### config.mk
export PLATFORM = ihp-sg13g2
export DESIGN_NAME = uart_rx
export DESIGN_NICKNAME = d
export VERILOG_FILES = /design/src/rtl/uart_rx.sv
export SDC_FILE = /design/constraint.sdc
export NUM_CORES = 1
export LEC_CHECK = 0
export ABC_AREA = 1
export BUFFER_PORTS_ARGS = -buffer_cell sg13g2_buf_2
export CORE_MARGIN = 30
export CORE_UTILIZATION = 50
export CTS_BUF_LIST = sg13g2_buf_8
export DETAILED_ROUTE_END_ITERATION = 16
export PLACE_DENSITY_LB_ADDON = 0.3
export RECOVER_POWER = 100
export SLEW_MARGIN = 40
export SYNTH_ARGS = -nofsm -noshare
export SYNTH_HDL_FRONTEND = slang
export SYNTH_SLANG_ARGS = --single-unit
### constraint.sdc
create_clock -name clk -period 1.2 [get_ports clk]
set_clock_uncertainty 0.05 [all_clocks]
set_input_delay 0.24 -clock clk [delete_from_list [all_inputs] [get_ports clk]]
set_output_delay 0.24 -clock clk [all_outputs]
set_load 0.02 [all_outputs]
### src/rtl/uart_rx.sv
// UART receiver: 2-flop synchronizer, oversampled 3-point majority bit decisions,
// optional odd/even parity, stop-bit check and one-cycle result strobes.
module uart_rx #(
   parameter int unsigned CLK_FREQ   = 100_000_000,
   parameter int unsigned BAUD       = 115200,
   parameter int unsigned OVERSAMPLE = 16,
   parameter int unsigned DATA_BITS  = 8,
   parameter int unsigned PARITY     = 0
) (
   input  logic                 clk,
   input  logic                 rst,
   input  logic                 rx,
   output logic [DATA_BITS-1:0] rx_data,
   output logic                 rx_valid,
   output logic                 frame_err,
   output logic                 parity_err,
   output logic                 busy,
   output logic [2:0]           dbg_state_o
);
   localparam int unsigned DIV_RAW = (CLK_FREQ + (BAUD * OVERSAMPLE) / 2) / (BAUD * OVERSAMPLE);
   localparam int unsigned DIV     = (DIV_RAW < 1) ? 1 : DIV_RAW;
   localparam int unsigned DIV_W   = (DIV > 1) ? $clog2(DIV) : 1;
   localparam int unsigned S_W     = $clog2(OVERSAMPLE);
   localparam int unsigned B_W     = $clog2(DATA_BITS);

   localparam logic [S_W-1:0] S_LO   = S_W'(OVERSAMPLE / 2 - 1);
   localparam logic [S_W-1:0] S_MID  = S_W'(OVERSAMPLE / 2);
   localparam logic [S_W-1:0] S_HI   = S_W'(OVERSAMPLE / 2 + 1);
   localparam logic [S_W-1:0] S_LAST = S_W'(OVERSAMPLE - 1);

   typedef enum logic [2:0] {
      ST_IDLE, ST_START, ST_DATA, ST_PARITY, ST_STOP, ST_BREAK
   } state_t;

   state_t               state_q;
   logic                 rx_m_q, rx_s_q, rx_prev_q;
   logic [DIV_W-1:0]     div_q;
   logic [S_W-1:0]       s_q;
   logic [B_W-1:0]       bit_q;
   logic [DATA_BITS-1:0] shift_q;
   logic [1:0]           samp_q;
   logic                 par_bad_q;
   logic                 tick, decide, bit_d;

   always_ff @(posedge clk or negedge rst) begin
      if (!rst) begin
         rx_m_q <= 1'b1;
         rx_s_q <= 1'b1;
      end else begin
         rx_m_q <= rx;
         rx_s_q <= rx_m_q;
      end
   end

   assign tick        = (div_q == DIV_W'(DIV - 1));
   assign decide      = tick && (s_q == S_HI);
   // Majority of the two stored samples and the live sample at S_HI.
   assign bit_d       = (samp_q[0] & samp_q[1]) | (samp_q[0] & rx_s_q) | (samp_q[1] & rx_s_q);
   assign dbg_state_o = state_q;

   always_ff @(posedge clk or negedge rst) begin
      if (!rst) begin
         state_q    <= ST_IDLE;
         rx_prev_q  <= 1'b1;
         div_q      <= '0;
         s_q        <= '0;
         bit_q      <= '0;
         shift_q    <= '0;
         samp_q     <= '0;
         par_bad_q  <= 1'b0;
         rx_data    <= '0;
         rx_valid   <= 1'b0;
         frame_err  <= 1'b0;
         parity_err <= 1'b0;
         busy       <= 1'b0;
      end else begin
         rx_prev_q  <= rx_s_q;
         rx_valid   <= 1'b0;
         frame_err  <= 1'b0;
         parity_err <= 1'b0;

         if (tick) begin
            div_q <= '0;
            s_q   <= (s_q == S_LAST) ? '0 : s_q + S_W'(1);
            if (s_q == S_LO)  samp_q[0] <= rx_s_q;
            if (s_q == S_MID) samp_q[1] <= rx_s_q;
         end else begin
            div_q <= div_q + DIV_W'(1);
         end

         case (state_q)
            ST_IDLE: begin
               // Restart the divider and sample counter so samples align to this edge.
               if (rx_prev_q && !rx_s_q) begin
                  state_q   <= ST_START;
                  busy      <= 1'b1;
                  div_q     <= '0;
                  s_q       <= '0;
                  bit_q     <= '0;
                  par_bad_q <= 1'b0;
               end
            end
            ST_START: begin
               if (decide) begin
                  if (!bit_d) begin
                     state_q <= ST_DATA;
                  end else begin
                     state_q <= ST_IDLE;
                     busy    <= 1'b0;
                  end
               end
            end
            ST_DATA: begin
               if (decide) begin
                  shift_q <= {bit_d, shift_q[DATA_BITS-1:1]};
                  bit_q   <= bit_q + B_W'(1);
                  if (bit_q == B_W'(DATA_BITS - 1))
                     state_q <= (PARITY != 0) ? ST_PARITY : ST_STOP;
               end
            end
            ST_PARITY: begin
               if (decide) begin
                  par_bad_q <= (PARITY == 1) ? ~((^shift_q) ^ bit_d) : ((^shift_q) ^ bit_d);
                  state_q   <= ST_STOP;
               end
            end
            ST_STOP: begin
               // Leaving at mid-stop-bit lets an immediately following start bit be seen.
               if (decide) begin
                  if (bit_d) begin
                     state_q <= ST_IDLE;
                     busy    <= 1'b0;
                     if (par_bad_q) begin
                        parity_err <= 1'b1;
                     end else begin
                        rx_valid <= 1'b1;
                        rx_data  <= shift_q;
                     end
                  end else begin
                     frame_err <= 1'b1;
                     state_q   <= ST_BREAK;
                  end
               end
            end
            ST_BREAK: begin
               if (rx_s_q) begin
                  state_q <= ST_IDLE;
                  busy    <= 1'b0;
               end
            end
            default: begin
               state_q <= ST_IDLE;
               busy    <= 1'b0;
            end
         endcase
      end
   end
endmodule

* Word level (Yosys, flattened, before mapping)
Index checks and enable logic that the tools add are counted.
Widths: inputs -> output; s select.
** Operators by class
- $add $sub $neg :: 3
- $mul :: 0
- Div/mod/pow operators :: 0
- Order comparisons :: 0
- Equal/unequal tests :: 20
- Shifts and indexed selects :: 0
- Muxes and demuxes :: 39
- Bitwise operators :: 8
- Reduce and logical (&&, ||, !) cells :: 17
** Operators with widths (number)
- $mux 3 :: 10
- $mux 6 :: 3
- $pmux 3 s6 :: 1
- $mux 1 :: 17
- $mux 4 :: 4
- $ne 2x2->1 const B :: 7
- $eq 4x4->1 const B :: 3
- $eq 3x3->1 const B :: 3
- $reduce_xor 8->1 :: 1
- $reduce_and 7->1 :: 1
- $add 6x1->6 const B :: 1
- $eq 3x2->1 const B :: 2
- $eq 6x6->1 const B :: 1
- $pmux 3 s2 :: 1
- $reduce_and 2->1 :: 3
- $reduce_and 3->1 :: 2
- $reduce_and 5->1 :: 1
- $add 4x1->4 const B :: 1
- $eq 4x3->1 const B :: 1
- $ne 2x1->1 const B :: 2
- $pmux 1 s4 :: 1
- $reduce_and 4->1 :: 1
- $reduce_bool 2->1 :: 2
- $reduce_or 2->1 :: 2
- other kinds (11) :: 16
** Storage, ports and cells
- Register bits :: 42
- Latch bits :: 0
- RAM bits :: 0
- ROM bits :: 0
- Input bits :: 3
- Output and inout port bits :: 15
- Logic and storage cells :: 103
- Memories :: 0

* Longest topological paths before layout
Gate-level depths: netlist (run 1).
- Word-level depth :: 6
- Depth in mapped cells :: 10
- Gate-level depth less buffers :: 10

* Worst setup path before layout (run 1)
Ideal clock, no wire load.
- Kind :: reg2reg
- Start :: register state_q[2] (netlist: dbg_state_o[2])
- End :: register rx_data[1]
- Setup time :: 127 ps
- Arrival :: 942 ps
- Data required time :: 1023 ps
- Slack :: 81 ps
- Cell stages (with the launch flop) :: 8
- Buffers on the path :: 1
- Period minus slack after synthesis :: 1119 ps
- Cell sequence :: dfrbpq_1 > inv_1 > nor3_1 > nand2_1 > nor2_1 > nand2_2 > buf_4 > o21ai_1
** Between the ends
- Longest elaborated chain between the ends :: 2
** RTL lines
- start: declaration :: RTL line 35 : state_t state_q;
- start signal: assignment :: RTL line 118 : state_q <= (PARITY != 0) ? ST_PARITY : ST_STOP;
- $eq 3x3->1 :: RTL line 91 : case (state_q)
- $reduce_and 4->1 (no source line)
- end signal: assignment :: RTL line 137 : rx_data <= shift_q;
- end: declaration :: RTL line 13 : output logic [DATA_BITS-1:0] rx_data,
Every way passes these cells.
A chain may end at the register's enable or synchronous reset.

* Final worst setup path (run 1)
- Start :: register div_q[1]
- End :: register shift_q[7]
** Between the ends
- Longest elaborated chain between the ends :: 3
** RTL lines
- start: declaration :: RTL line 37 : logic [DIV_W-1:0] div_q;
- start signal: assignment :: RTL line 88 : div_q <= div_q + DIV_W'(1);
- $eq 6x6->1 :: RTL line 55 : assign tick = (div_q == DIV_W'(DIV - 1));
- $logic_and 1x1->1 :: RTL line 56 : assign decide = tick && (s_q == S_HI);
- $reduce_and 2->1 (no source line)
- end signal: assignment :: RTL line 115 : shift_q <= {bit_d, shift_q[DATA_BITS-1:1]};
- end: declaration :: RTL line 40 : logic [DATA_BITS-1:0] shift_q;
Every way passes these cells.

==> run summary, run 1 <==
The die extent in y is 144.9 µm. The clock-pin slew of the registers on the worst-case setup and hold paths came out at 0.03 ns. Max-cap violations in this run came to 0.

The number of global-route vias before repair was 1487. The cell depth of the worst hold path works out to 2. For this design the ratio of total power to cell area is 912.3 mW/mm².

Prior to clock tree synthesis, the placed netlist has a worst setup slack of 0.01980 ns. For this run, design rule violations remaining after detail routing come to 0. The logs give 2 for the maximum number of buffers from clock root to sink and 1.12 ns for the data arrival time of the critical path.

In this run the remaining antenna-violating nets after routing total 0. The post-synthesis area per instance is 16.09 µm². The logs give 3.734% for the overall fraction of global-route tracks in use and 0 for the remaining global-route overflow. Hold timing on the final database bottoms out at a slack of 0.1253 ns.

The TritonCTS sink count is 42. For the aggregate routed wire length, the log shows 5.559 mm. In this run the worst hold path is classified as input port to register. The highest cell delay on the worst timing path works out to 0.20 ns. The synthesized netlist occupies a cell area of 0.003605 mm².

Library cell used as clock root buffer: buf_8. The global placer's final weighted congestion is 0.4736, and the final instance area is 0.004148 mm². The critical path class is register to register. The average wire length per cell after detail routing works out to 20.21 µm. Clock latency on the worst-skew pair, taken at its later pin, is 0.17 ns. The capture endpoint of the worst hold path is rx_m_q$_DFF_PN1_. Portion of the post-synthesis area used by sequential elements: 57.07%. Setup slack on the worst reg-to-reg path comes out at 0.06 ns. The post-synthesis to final-layout area growth was 15.05%.

At the pin with the least slew margin, the transition time is 0.2300 ns. Origin of the critical flop-to-flop path: div_q[1]$_DFF_PN0_. The run gives 1 as the number of warnings reported in the yosys synthesis log. The endpoint identified for the worst register-to-register timing path is shift_q[7]$_DFFE_PN0P_.

The XOR/XNOR share of the synthesized area was 2.818%; the net count of the finished layout was 274. The mux cell area share after synthesis is 0.5033%. Sort of element at the start of the critical path: a register.

The number of unique standard cell types used by synthesis was 23; the relative max-transition margin was 90.83%. At the worst endpoint, the required time is 1.19 ns. Setup repair after global routing could not meet its margin everywhere. The HPWL after detailed placement is 4.275 mm.

The worst-case IR drop observed on VDD is 10.69 mV. Once the floorplan was initialized, standard cells occupied 51.32% of the core. Walking the worst path, the cells encountered are inv_4 > nand2_2 > nor2_2 > nand3_1 > nor2b_2 > nand2_2 > buf_2 > o21ai_1.

Per report_power, the combinational group accounts for 16.9% of the total. The run gives 850.6 µW as the reported net switching power. The sequential group share of total power was 58.6%.

Worst setup path startpoint: div_q[1]$_DFF_PN0_. The number of antenna diodes in the final layout is 0. Of the total power, the share spent switching nets is 22.48%.

The layout has 375 filler cells. Setup violations remaining at the end of the flow were counted as 0. The flow ran to the end, and the final reports show no timing, DRC or antenna violations. The run gives 0 as the final number of hold-violating endpoints. The count of buffers from port buffering is 17. The run gives 227 as the net count of the mapped netlist. The max-slew violation count is 0. Of the total synthesized cell area, the portion taken by AND, OR, NAND and NOR gates is 25.97%. Largest family of logic cells by synthesized area: simple AND/OR/NAND/NOR gates. The clock network is responsible for 24.5% of the overall power.

The number of placed I/O pins was 18. In the layout the commonest cells are nand2_1, dfrbpq_1, inv_1. The floorplan has 22 rows.

The worst min-delay path startpoint is rx. The core region is 0.007025 mm². The cell that appears most often on the critical path is nand2_2.

The first global-routing pass estimated 8.985 mm of wire. The tools report the number of antenna violations at the first check in global routing as 0. At the end of the flow the core is filled with cells to 59.04%. Max-fanout violation count: 0. For the number of buffers added by the clock tree synthesis step, the log shows 9.

The first-pass iteration count of the detailed router was 4. The fraction of final layout cells sized beyond drive strength 1 was 16.36%. Entering global routing, the biggest net connects 9 pins. The compound-gate portion of the synthesized area is 7.851%, and the count of state elements after synthesis is 42.

Internal power comes to 2.933 mW. The tools report the leakage power summed over all cells as 201.0 nW. Based on the critical path, the design can be clocked at up to 880.9 MHz. The slowest stage of the critical path belongs to the cell dfrbpq_2.

Synthesis produced 224 cells. The placed instances occupy a cell area of 0.003863 mm². The run gives 3 as the H-tree depth. The most common library cell in the layout ignoring fill and taps was nand2_1. After layout, the worst path uses 94.60% of the clock period. Once routing completed, OpenROAD measured the worst setup slack at 0.06478 ns. The final critical path time including I/O delays and setup was 1.135 ns. TritonCTS built the clock tree.

The routed layout has 1524 vias. The floorplan step defined a die boundary enclosing 0.02100 mm². The largest fanout of any net on the critical path was 7. Mean number of vias per cell: 5.542.

The path depth of the worst reg2reg path was 8. In this run, the number of DRC markers left after iteration 0 of detailed routing was 71. STA classifies the critical path endpoint as a register. The die width is 144.9 µm, and the tapcell count is 0.
[power groups by stage]
| stage | Clock [mW] | Sequential [mW] | Combinational (mW) |
|---|---|---|---|
| finish | 0.928 | 2.22 | 0.640 |
| global route | 1.01 | 2.23 | 0.723 |
| CTS | 0.950 | 2.20 | 0.647 |
| detailed placement | 0 | 2.22 | 0.644 |
| global placement | 0 | 2.20 | 0.638 |
| floorplan | 0 | 2.25 | 0.404 |
[worst max-delay path: cells and delay by family (launching register included)]
family	cells	cell delay, ns
and+or+nand+nor	5	0.49
DFF	1	0.20
buffers and inverters	2	0.17
AOI/OAI and AO/OA	1	0.10
[worst max-delay path by stage]
stage                                        end  slack [ns]  cells past startpoint
after floorplan           rx_data[1]$_DFFE_PN0P_        0.08                      7
after global placement    shift_q[7]$_DFFE_PN0P_        0.07                      7
after detailed placement  shift_q[3]$_DFFE_PN0P_        0.02                      8
after CTS                 shift_q[3]$_DFFE_PN0P_       0.004                      7
after global routing      shift_q[7]$_DFFE_PN0P_      -0.002                      8
final                     shift_q[7]$_DFFE_PN0P_        0.06                      8
[state kept, by name (all words and copies together) (netlist names), 2 cells and up]
name / flops
rx_data: 8
s_q: 4
bit_q: 3
dbg_state_o: 3
samp_q: 2
div_q: 6
shift_q: 8
[through the flow]
stage               setup TNS [ns]  instances  power (mW)
global placement                 0        256       2.842
CTS                              0        271       3.796
global route             -0.003683        275       3.959
finish                           0        275       3.784
floorplan                        0        224       2.657
detailed placement               0        256       2.859
[Yosys cell counts]
cell type	number	area [µm²]
inv_4	2	21.77
nor3_2	4	65.32
inv_1	29	157.9
or2_1	1	9.072
a21oi_1	6	54.43
nand2_2	7	76.20
nor2b_1	2	18.14
mux2_1	1	18.14
dfrbpq_1	42	2058
nor3_1	12	108.9
buf_4	2	29.03
a21oi_2	2	29.03
nor2_1	13	94.35
o21ai_1	22	199.6
xor2_1	2	29.03
xnor2_1	5	72.58
nand2_1	57	413.7
nand2b_1	2	18.14
nand4_1	2	21.77
nand3b_1	1	12.70
nor2_2	2	21.77
nor2b_2	1	12.70
nand3_1	7	63.50
[what timing repair did]
| action | in CTS | in global routing |
|---|---|---|
| hold buffers | 0 | 0 |
| setup endpoints to repair | 0 | 21 |
| setup buffers | 0 | 4 |
| gates resized for setup | 0 | 14 |
[metal layers]
layer	vias to the layer above	global-route usage, %	share of wire (%)	wire length (µm)
Metal1	842	-	-	-
Metal2	664	9.939	56	3118
Metal3	18	5.504	42	2356
Metal4	0	0	1.5	84
Metal5	-	0	0	0
[area by class of cell]
| cell class | instances | area [µm²] | share of cell area (%) |
|---|---|---|---|
| clock buffer | 9 | 212.3 | 5.118 |
| clock inverter | 6 | 32.66 | 0.7874 |
| inverter | 31 | 181.4 | 4.374 |
| multi-input combinational | 149 | 1350 | 32.55 |
| sequential | 42 | 2065 | 49.78 |
| timing repair buffer | 38 | 306.6 | 7.393 |
[kinds of logic after synthesis]
group           after synthesis
buf+inv                      33
compound gates               30
mux                           1
simple gates                111
xor+xnor                      7
flops                        42
Power figures use the tool's default switching activity.
==> run 2: changes to the inputs <==
--- a/config.mk
+++ b/config.mk
@@ -5,7 +5,6 @@
 export SDC_FILE = /design/constraint.sdc
 export NUM_CORES = 1
 export LEC_CHECK = 0
-export ABC_AREA = 1
 export BUFFER_PORTS_ARGS = -buffer_cell sg13g2_buf_2
 export CORE_MARGIN = 30
 export CORE_UTILIZATION = 50
==> run 2 against run 1 <==
Final area increased by 1.3%. Largest power group unchanged. Global-route usage about the same. First-iteration DRC count is 14% lower. Sequential cell count unchanged. Synthesized cell count shrank 18%. Sequential share of layout area down 0.77 points. Maximum frequency is 2.6% lower. Highest routed layer unchanged.
==> run summary, run 2 <==
The worst supply voltage drop on vdd is 4.514 mV (-58%). The largest fanout of any net on the critical path is 5 (-2). Mux cell area share after synthesis: 8.106% (+7.6 points). Among all cell types in the netlist, the one instantiated most often is dfrbpq_1. The proportion of netlist area held by the largest area contributor is 57.45% (+0.38 points). The largest registers in the layout are rx_data: 8 flops, shift_q: 8 flops, div_q: 6 flops. In the layout the commonest cells are buf_1, dfrbpq_1, inv_1.

The number of placed I/O pins is 18 (unchanged), and the die extent in y is 144.6 µm (-0.19%). The half-perimeter wire length after placement is 4.362 mm (+2.0%), and the aggregate routed wire length is 5.759 mm (+3.6%). The data arrival time of the critical path was 1.15 ns (+0.03 ns); the average wire length per cell after detail routing was 23.04 µm (+14%). The die width works out to 144.6 µm (-0.19%). The number of warnings reported in the yosys synthesis log was 1 (unchanged); the final critical path time including I/O delays and setup was 1.166 ns (+0.03077 ns). The tools report the clock share of power as 27.5% (+3.0 points). The post-route fraction of the period consumed by the critical path was 97.17% (+2.6 points); the final number of hold-violating endpoints was 0 (unchanged). The remaining global-route overflow was 0 (unchanged); the simple logic cell fraction of the synthesized area was 16.31% (-9.7 points). The relative contribution of combinational cells to total power was 9.8% (-7.1 points); the global-route wire length before repair was 9.036 mm (+0.57%). The H-tree depth was 3 (unchanged); the max-fanout violation count was 0 (unchanged). The number of antenna diodes was 0 (unchanged); the achievable clock frequency was 857.6 MHz (-2.6%). For the Metal4 routed wirelength, the log shows 270 µm (+220%). By count the netlist is led by dfrbpq_1, mux2_1, nor2_1, o21ai_1. The number of global-route vias before repair was 1483 (-0.27%).

The count of buffers from port buffering was 17 (unchanged). The logs give 0 (unchanged) for the hold buffer count at CTS and 0.001379 mm² (+2.2%) for the area of the multi-input gates. The run gives 3.145 mm (+0.87%) as the routed length on Metal2.

Ranked by total cell area, the synthesized netlist is headed by dfrbpq_1, mux2_1, xnor2_1, o21ai_1, nand4_1. Clock insertion delay at the later pin of the skew report: 0.17 ns (about the same). The run gives 2.343 mm (-0.55%) as the amount of wire on Metal3 after detailed routing.

The mean number of vias per cell was 6.016 (+8.6%); the cell internal power dissipation was 2.752 mW (-6.2%). The worst setup path is captured at a register. The net count of the mapped netlist came out at 186 (-18%). The synthesized design spends more area on one cell type than any other, namely dfrbpq_1. The placeable core region is 0.006985 mm² (-0.57%). Class of the tightest hold or removal check: input port to register.

The portion of the post-synthesis area used by sequential elements was 57.45% (+0.38 points). Setup repair after global routing could not meet its margin everywhere. The run gives 249 (-9.1%) as the net count of the finished layout. TritonCTS built the clock tree. The leakage power summed over all cells was 191.7 nW (-4.7%); the maximum number of buffers from clock root to sink was 2 (unchanged). The tools report the total instance count after detailed placement as 230 (-10%). The clock-pin slew of the registers on the worst-case setup and hold paths came out at 0.03 ns (about the same). The starting DRC count in detailed routing was 61 (-14%).

The tools report the number of nets with antenna violations after detailed routing as 0 (unchanged). The tools report the max-slew violation count as 0 (unchanged). The run finished with clean final reports.

For the worst hold slack across all endpoints, the log shows 0.1248 ns (-0.0005600 ns). Transition time at the pin with the least slew margin: 0.2260 ns (-0.003973 ns). The tools report the filler cell count as 385 (+2.7%). The overall fraction of global-route tracks in use came out at 3.766% (+0.032 points). The count of state elements after synthesis is 42 (unchanged). The tools report the reported net switching power as 584.6 µW (-31%).

The library cell used as clock root buffer was buf_8. The TritonCTS sink count was 42 (unchanged). The run gives 0 (unchanged) as the number of violations of the max-capacitance limit. The final setup TNS was 0 ns (unchanged). The run gives 62.6% (+4.0 points) as the sequential group share of total power.

The largest family of logic cells by synthesized area was simple AND/OR/NAND/NOR gates. The area growth from synthesis to layout is 17.33%. The post-synthesis instance total was 183 (-18%); the overall via count from detail_route was 1504 (-1.3%). The tools report the relative max-transition margin as 90.99% (+0.16 points). The most used flip-flop cell after synthesis is dfrbpq_1. The starting density of the core is 51.27% (about the same), and the XOR/XNOR share of the synthesized area is 6.079% (+3.3 points). The fraction of final layout cells sized beyond drive strength 1 is 8.800% (-7.6 points). The total standard cell area after synthesis is 0.003582 mm² (-0.65%), and the net switching share of the total power is 17.52% (-5.0 points). The worst setup path is of the register to register kind. The areal power density over the cells is 794.0 mW/mm² (-13%), and the number of rows created at floorplan is 22 (unchanged).

The tools report the tapcell count as 0 (unchanged). STA classifies the critical path startpoint as a register. For the filler-free cell count of the finished design, the log shows 250 (-9.1%). The number of unique standard cell types used by synthesis was 27 (+17%).

Post-synthesis area per instance: 19.57 µm² (+22%). The first-pass iteration count of the detailed router is 4 (unchanged), and the largest net degree at the start of global routing is 9 (unchanged). Compound-gate portion of the synthesized area: 7.901% (+0.050 points). The path depth of the worst reg2reg path was 6 (-2). The number of buffers added by the clock tree synthesis step is 9 (unchanged). The count of final setup violators was 0 (unchanged). The logs give 0.4966 (+4.9%) for the global placer's final weighted congestion and 1.19 ns (about the same) for the required time reported for the critical path endpoint.

The number of antenna violations at the first check in global routing is 0 (unchanged). Leaving out fill and tap cells, the most frequent cell in the layout is buf_1. The floorplan die area came out at 0.02092 mm² (-0.39%). The area taken by flip-flops and latches was 0.002059 mm² (-0.26%); the cell depth of the worst hold path was 2 (unchanged).

The tools report the DRC violation count after routing as 0 (unchanged).
[run 2: changes by cell type after synthesis, sizes merged, moves of 7 or more]
cell / delta
nand2: -52
inv: -19
mux2: +15
nor3: -11
o21ai: -9
nand4: +8
xnor2: +7
[run 2: per-stage QoR]
stage	instance area, µm²	util [%]	worst slack, ns	total power [mW]
after floorplan	3593	-	-0.08833	2.305
after global placement	3959	56.68	0.02168	2.405
after detailed placement	3959	56.68	0.02060	2.434
after CTS	4204	60.18	0.007564	3.362
after global routing	4202	60.16	-0.03412	3.463
final	4202	60.16	0.03400	3.336
[run 2: kinds of logic after synthesis]
logic type,after synthesis
XOR/XNOR,15
flip-flops,42
AO/OA/AOI/OAI,29
multiplexers,16
AND/OR/NAND/NOR,64
buffers and inverters,17
[run 2: power by group through the flow]
stage	Clock [mW]	Combinational (mW)	Sequential (mW)
2_1_floorplan	0	0.171	2.13
3_5_place_dp	0	0.327	2.11
4_1_cts	0.943	0.329	2.09
3_3_place_gp	0	0.304	2.10
6_report	0.919	0.328	2.09
5_1_grt	1.00	0.362	2.10
[run 2: path summary, 6_finish.rpt]
kind	startpoint	to	slack, ns
max	s_q[3]$_DFF_PN0_	dbg_state_o[1]$_DFFE_PN0P_	0.03
min	rx	rx_m_q$_DFF_PN1_	0.12
max reg2reg	s_q[3]$_DFF_PN0_	dbg_state_o[1]$_DFFE_PN0P_	0.03
min reg2reg	rx_m_q$_DFF_PN1_	rx_s_q$_DFF_PN1_	0.14
max in group asynchronous	rst	rx_data[6]$_DFFE_PN0P_	0.26
min in group asynchronous	rst	s_q[1]$_DFF_PN0_	0.35
[run 2: critical path: stages, from the launching register on]
cell and delay, ns:
dfrbpq_1 0.19, nor2b_1 0.14, and2_1 0.13, and3_1 0.15
buf_2 0.11, nand4_1 0.15, a21oi_1 0.12
[run 2: layout make-up]
cell class / instances / share of cell area, %
clock buffer: 9 / 5.052
clock inverter: 6 / 0.7772
inverter: 12 / 1.554
multi-input combinational: 124 / 32.82
sequential: 42 / 49.01
timing repair buffer: 57 / 10.79
[run 2: timing repair]
action,4_1_cts,5_1_grt
setup buffers,0,5
resized for setup,0,3
hold endpoints to repair,0,0
setup endpoints to repair,0,24
[run 2: routing by layer]
metal / track usage [%] / vias to the layer above / share of wire, %
Metal5: 0 / - / 0
Metal4: 0 / 0 / 4.7
Metal3: 5.602 / 43 / 41
Metal2: 9.960 / 662 / 55
Metal1: - / 799 / -
==> run 3: changes to the inputs <==
--- a/config.mk
+++ b/config.mk
@@ -11,7 +11,7 @@
 export CTS_BUF_LIST = sg13g2_buf_8
 export DETAILED_ROUTE_END_ITERATION = 16
 export PLACE_DENSITY_LB_ADDON = 0.3
-export RECOVER_POWER = 100
+export SETUP_SLACK_MARGIN = 0.1
 export SLEW_MARGIN = 40
 export SYNTH_ARGS = -nofsm -noshare
 export SYNTH_HDL_FRONTEND = slang
==> run 3 against run 2 <==
Utilization increased by 3.3 points. Via count rose by 2.2%. Clock power rose by 1%. First-iteration DRC count increased by 51%. Highest routed layer unchanged. Sequential share of layout area shrank 2.4 points.
==> run summary, run 3 (same netlist as run 2, synthesis figures left out) <==
For the TritonCTS sink count, the log shows 42 (unchanged). The net count of the finished layout was 259 (+4.0%). The run gives 0 (unchanged) as the number of antenna violations at the first check in global routing. Max-fanout violation count: 0 (unchanged). The filler-free cell count of the finished design is 261 (+4.4%). The library cells used most frequently in the layout, excluding fill and tap cells, are dfrbpq_1, buf_1, buf_2. Leaving out fill and tap cells, the most frequent cell in the layout is dfrbpq_1. For the remaining global-route overflow, the log shows 0 (unchanged). The max-slew violation count is 0 (unchanged). The reported net switching power is 592.4 µW (+1.3%). Area taken by flip-flops and latches: 0.002065 mm² (+0.26%). The average wire length per cell after detail routing works out to 22.62 µm (-1.8%). Areal power density over the cells: 761.0 mW/mm² (-4.2%). For the starting DRC count in detailed routing, the log shows 92 (+51%). The sequential group share of total power was 62.4% (-0.2 points). Setup repair after global routing could not meet its margin everywhere. Worst supply voltage drop on vdd: 7.633 mV (+69%). The overall via count from detail_route is 1537 (+2.2%). The tools report the number of antenna diodes as 0 (unchanged).

The global-route wire length before repair is 9.288 mm (+2.8%), and the count of buffers from port buffering is 17 (unchanged). TritonCTS built the clock tree. The run gives 2 (unchanged) as the maximum number of buffers from clock root to sink. The mean number of vias per cell was 5.889 (-2.1%); the area of the multi-input gates was 0.001442 mm² (+4.6%). The total instance count after detailed placement came out at 232 (+0.87%). CTS placed an instance of buf_8 at the clock tree root. The post-synthesis to final-layout area growth came out at 23.71%. The run gives 22 (unchanged) as the number of rows created at floorplan.

The logs give 346 (-10%) for the filler cell count and 18 (unchanged) for the number of placed I/O pins. The transition time at the pin with the least slew margin was 0.2214 ns (-0.004583 ns). The tools report the number of buffers added by the clock tree synthesis step as 9 (unchanged). Walking the worst path, the cells encountered are nand3_1 > nor3_2 > and3_1 > and2_1 > buf_8 > mux2_1. The logs give 5.903 mm (+2.5%) for the aggregate routed wire length and 0 (unchanged) for the number of violations of the max-capacitance limit. The cell depth of the worst hold path is 2 (unchanged), and the net switching share of the total power is 17.57% (+0.048 points). For the number of global-route vias before repair, the log shows 1553 (+4.7%).

The tools report the first-pass iteration count of the detailed router as 4 (unchanged). The post-route fraction of the period consumed by the critical path was 93.73% (-3.4 points). Leakage power summed over all cells: 187.5 nW (-2.2%). Worst hold slack across all endpoints: 0.1251 ns (+0.0003520 ns). DRC violation count after routing: 0 (unchanged).

The achievable clock frequency is 889.1 MHz (+3.7%), and the required time reported for the critical path endpoint is 1.20 ns (about the same). STA classifies the critical path endpoint as a register. The final critical path time including I/O delays and setup came out at 1.125 ns (-0.04126 ns).

The largest individual stage delay along the critical path comes from the cell dfrbpq_2. The largest fanout of any net on the critical path was 8 (+3); the die extent in y was 144.6 µm (unchanged). The placeable core region is 0.006985 mm² (unchanged), and the relative contribution of combinational cells to total power is 10.0% (+0.2 points). The fraction of final layout cells sized beyond drive strength 1 came out at 23.37% (+15 points). The largest net degree at the start of global routing was 9 (unchanged); the starting density of the core was 51.27% (unchanged). The half-perimeter wire length after placement came out at 4.359 mm (about the same).

Critical path class: register to register. The die width came out at 144.6 µm (unchanged). The highest cell delay on the worst timing path is 0.19 ns (about the same). The H-tree depth is 3 (unchanged). The largest registers in the layout are rx_data: 8 flops, shift_q: 8 flops, div_q: 6 flops. Tapcell count: 0 (unchanged).

The post-placement setup slack was -0.01046 ns (-0.03105 ns); the relative max-transition margin was 91.17% (+0.18 points). The logs give 0.5040 (+1.5%) for the global placer's final weighted congestion and 2.779 mW (+1.0%) for the cell internal power dissipation. The worst setup path is launched from a register.

The path depth of the worst reg2reg path was 6 (unchanged); the count of final setup violators was 0 (unchanged). Data arrival time of the critical path: 1.13 ns (-0.02 ns). The logs give 0 (unchanged) for the final number of hold-violating endpoints and 27.5% (about the same) for the clock share of power. The flow ran to the end, and the final reports show no timing, DRC or antenna violations. The worst setup slack after layout came out at 0.07527 ns (+0.04126 ns). The clock-pin slew of the registers on the worst-case setup and hold paths was 0.03 ns (about the same).

The number of nets with antenna violations after detailed routing was 0 (unchanged). The clock insertion delay at the later pin of the skew report was 0.17 ns (about the same). The class of the tightest hold or removal check was input port to register. The overall fraction of global-route tracks in use came out at 3.840% (+0.074 points).

For the floorplan die area, the log shows 0.02092 mm² (unchanged).
-- run 3: cell count changes in the layout (fill, tap and decap cells not counted), moves of 2 or more --
| cell | delta |
|---|---|
| a21oi_2 | +5 |
| dfrbpq_2 | +3 |
| buf_1 | -14 |
| nor2_2 | +2 |
| buf_2 | +22 |
| nor3_2 | +3 |
| nor3_1 | -3 |
| buf_8 | +3 |
| nor2_1 | -2 |
| a21oi_1 | -5 |
| dfrbpq_1 | -3 |
-- run 3: worst max-delay path, delay by kind of cell (launching register included) --
| kind | cells | cell delay, ns |
|---|---|---|
| buffers and inverters | 1 | 0.09 |
| flip-flops | 1 | 0.19 |
| multiplexers | 1 | 0.16 |
| AND/OR/NAND/NOR | 4 | 0.51 |
-- run 3: final timing paths --
check | to | start | slack (ns)
setup / recovery | rx_data[3]$_DFFE_PN0P_ | div_q[4]$_DFF_PN0_ | 0.08
hold / removal | rx_m_q$_DFF_PN1_ | rx | 0.13
setup reg to reg | rx_data[3]$_DFFE_PN0P_ | div_q[4]$_DFF_PN0_ | 0.08
hold reg to reg | rx_s_q$_DFF_PN1_ | rx_m_q$_DFF_PN1_ | 0.14
max in group asynchronous | rx_data[1]$_DFFE_PN0P_ | rst | 0.55
min in group asynchronous | s_q[0]$_DFF_PN0_ | rst | 0.26
-- run 3: power groups by stage --
stage | Clock [mW] | Sequential [mW] | Combinational (mW)
after global placement | 0 | 2.11 | 0.292
after detailed placement | 0 | 2.12 | 0.304
after global routing | 1.00 | 2.11 | 0.370
after floorplan | 0 | 2.13 | 0.171
after CTS | 0.950 | 2.11 | 0.320
final | 0.928 | 2.11 | 0.338
-- run 3: layout make-up --
cell class                      count  share of cell area (%)
Inverter                           12                   1.474
Timing Repair Buffer               67                   13.72
Multi-Input combinational cell    124                   32.56
Clock buffer                        9                   4.791
Sequential cell                    42                   46.60
Clock inverter                      7                  0.8600
-- run 3: repair_timing --
action,CTS,global route
hold buffers,0,0
setup buffers,9,4
pin swaps,4,7
endpoints found under the setup margin,30,37
gates resized for setup,13,11
-- run 3: per-layer routing --
metal   wire length (µm)  up-vias  part of all wire (%)  track usage, %
Metal1                 -      820                     -               -
Metal2              3185      685                    54           9.727
Metal3              2562       32                    43           6.046
Metal4               154        0                   2.6               0
Metal5                 0        -                     0               0
-- run 3: metrics by stage --
step,power (mW),cell area (µm²),util (%),setup TNS (ns)
finish,3.372,4431,63.43,0
global placement,2.404,3970,56.83,-0.001020
floorplan,2.305,3596,-,-0.8168
detailed placement,2.420,3970,56.83,-0.05166
CTS,3.377,4344,62.18,0
global route,3.484,4431,63.43,-0.01186
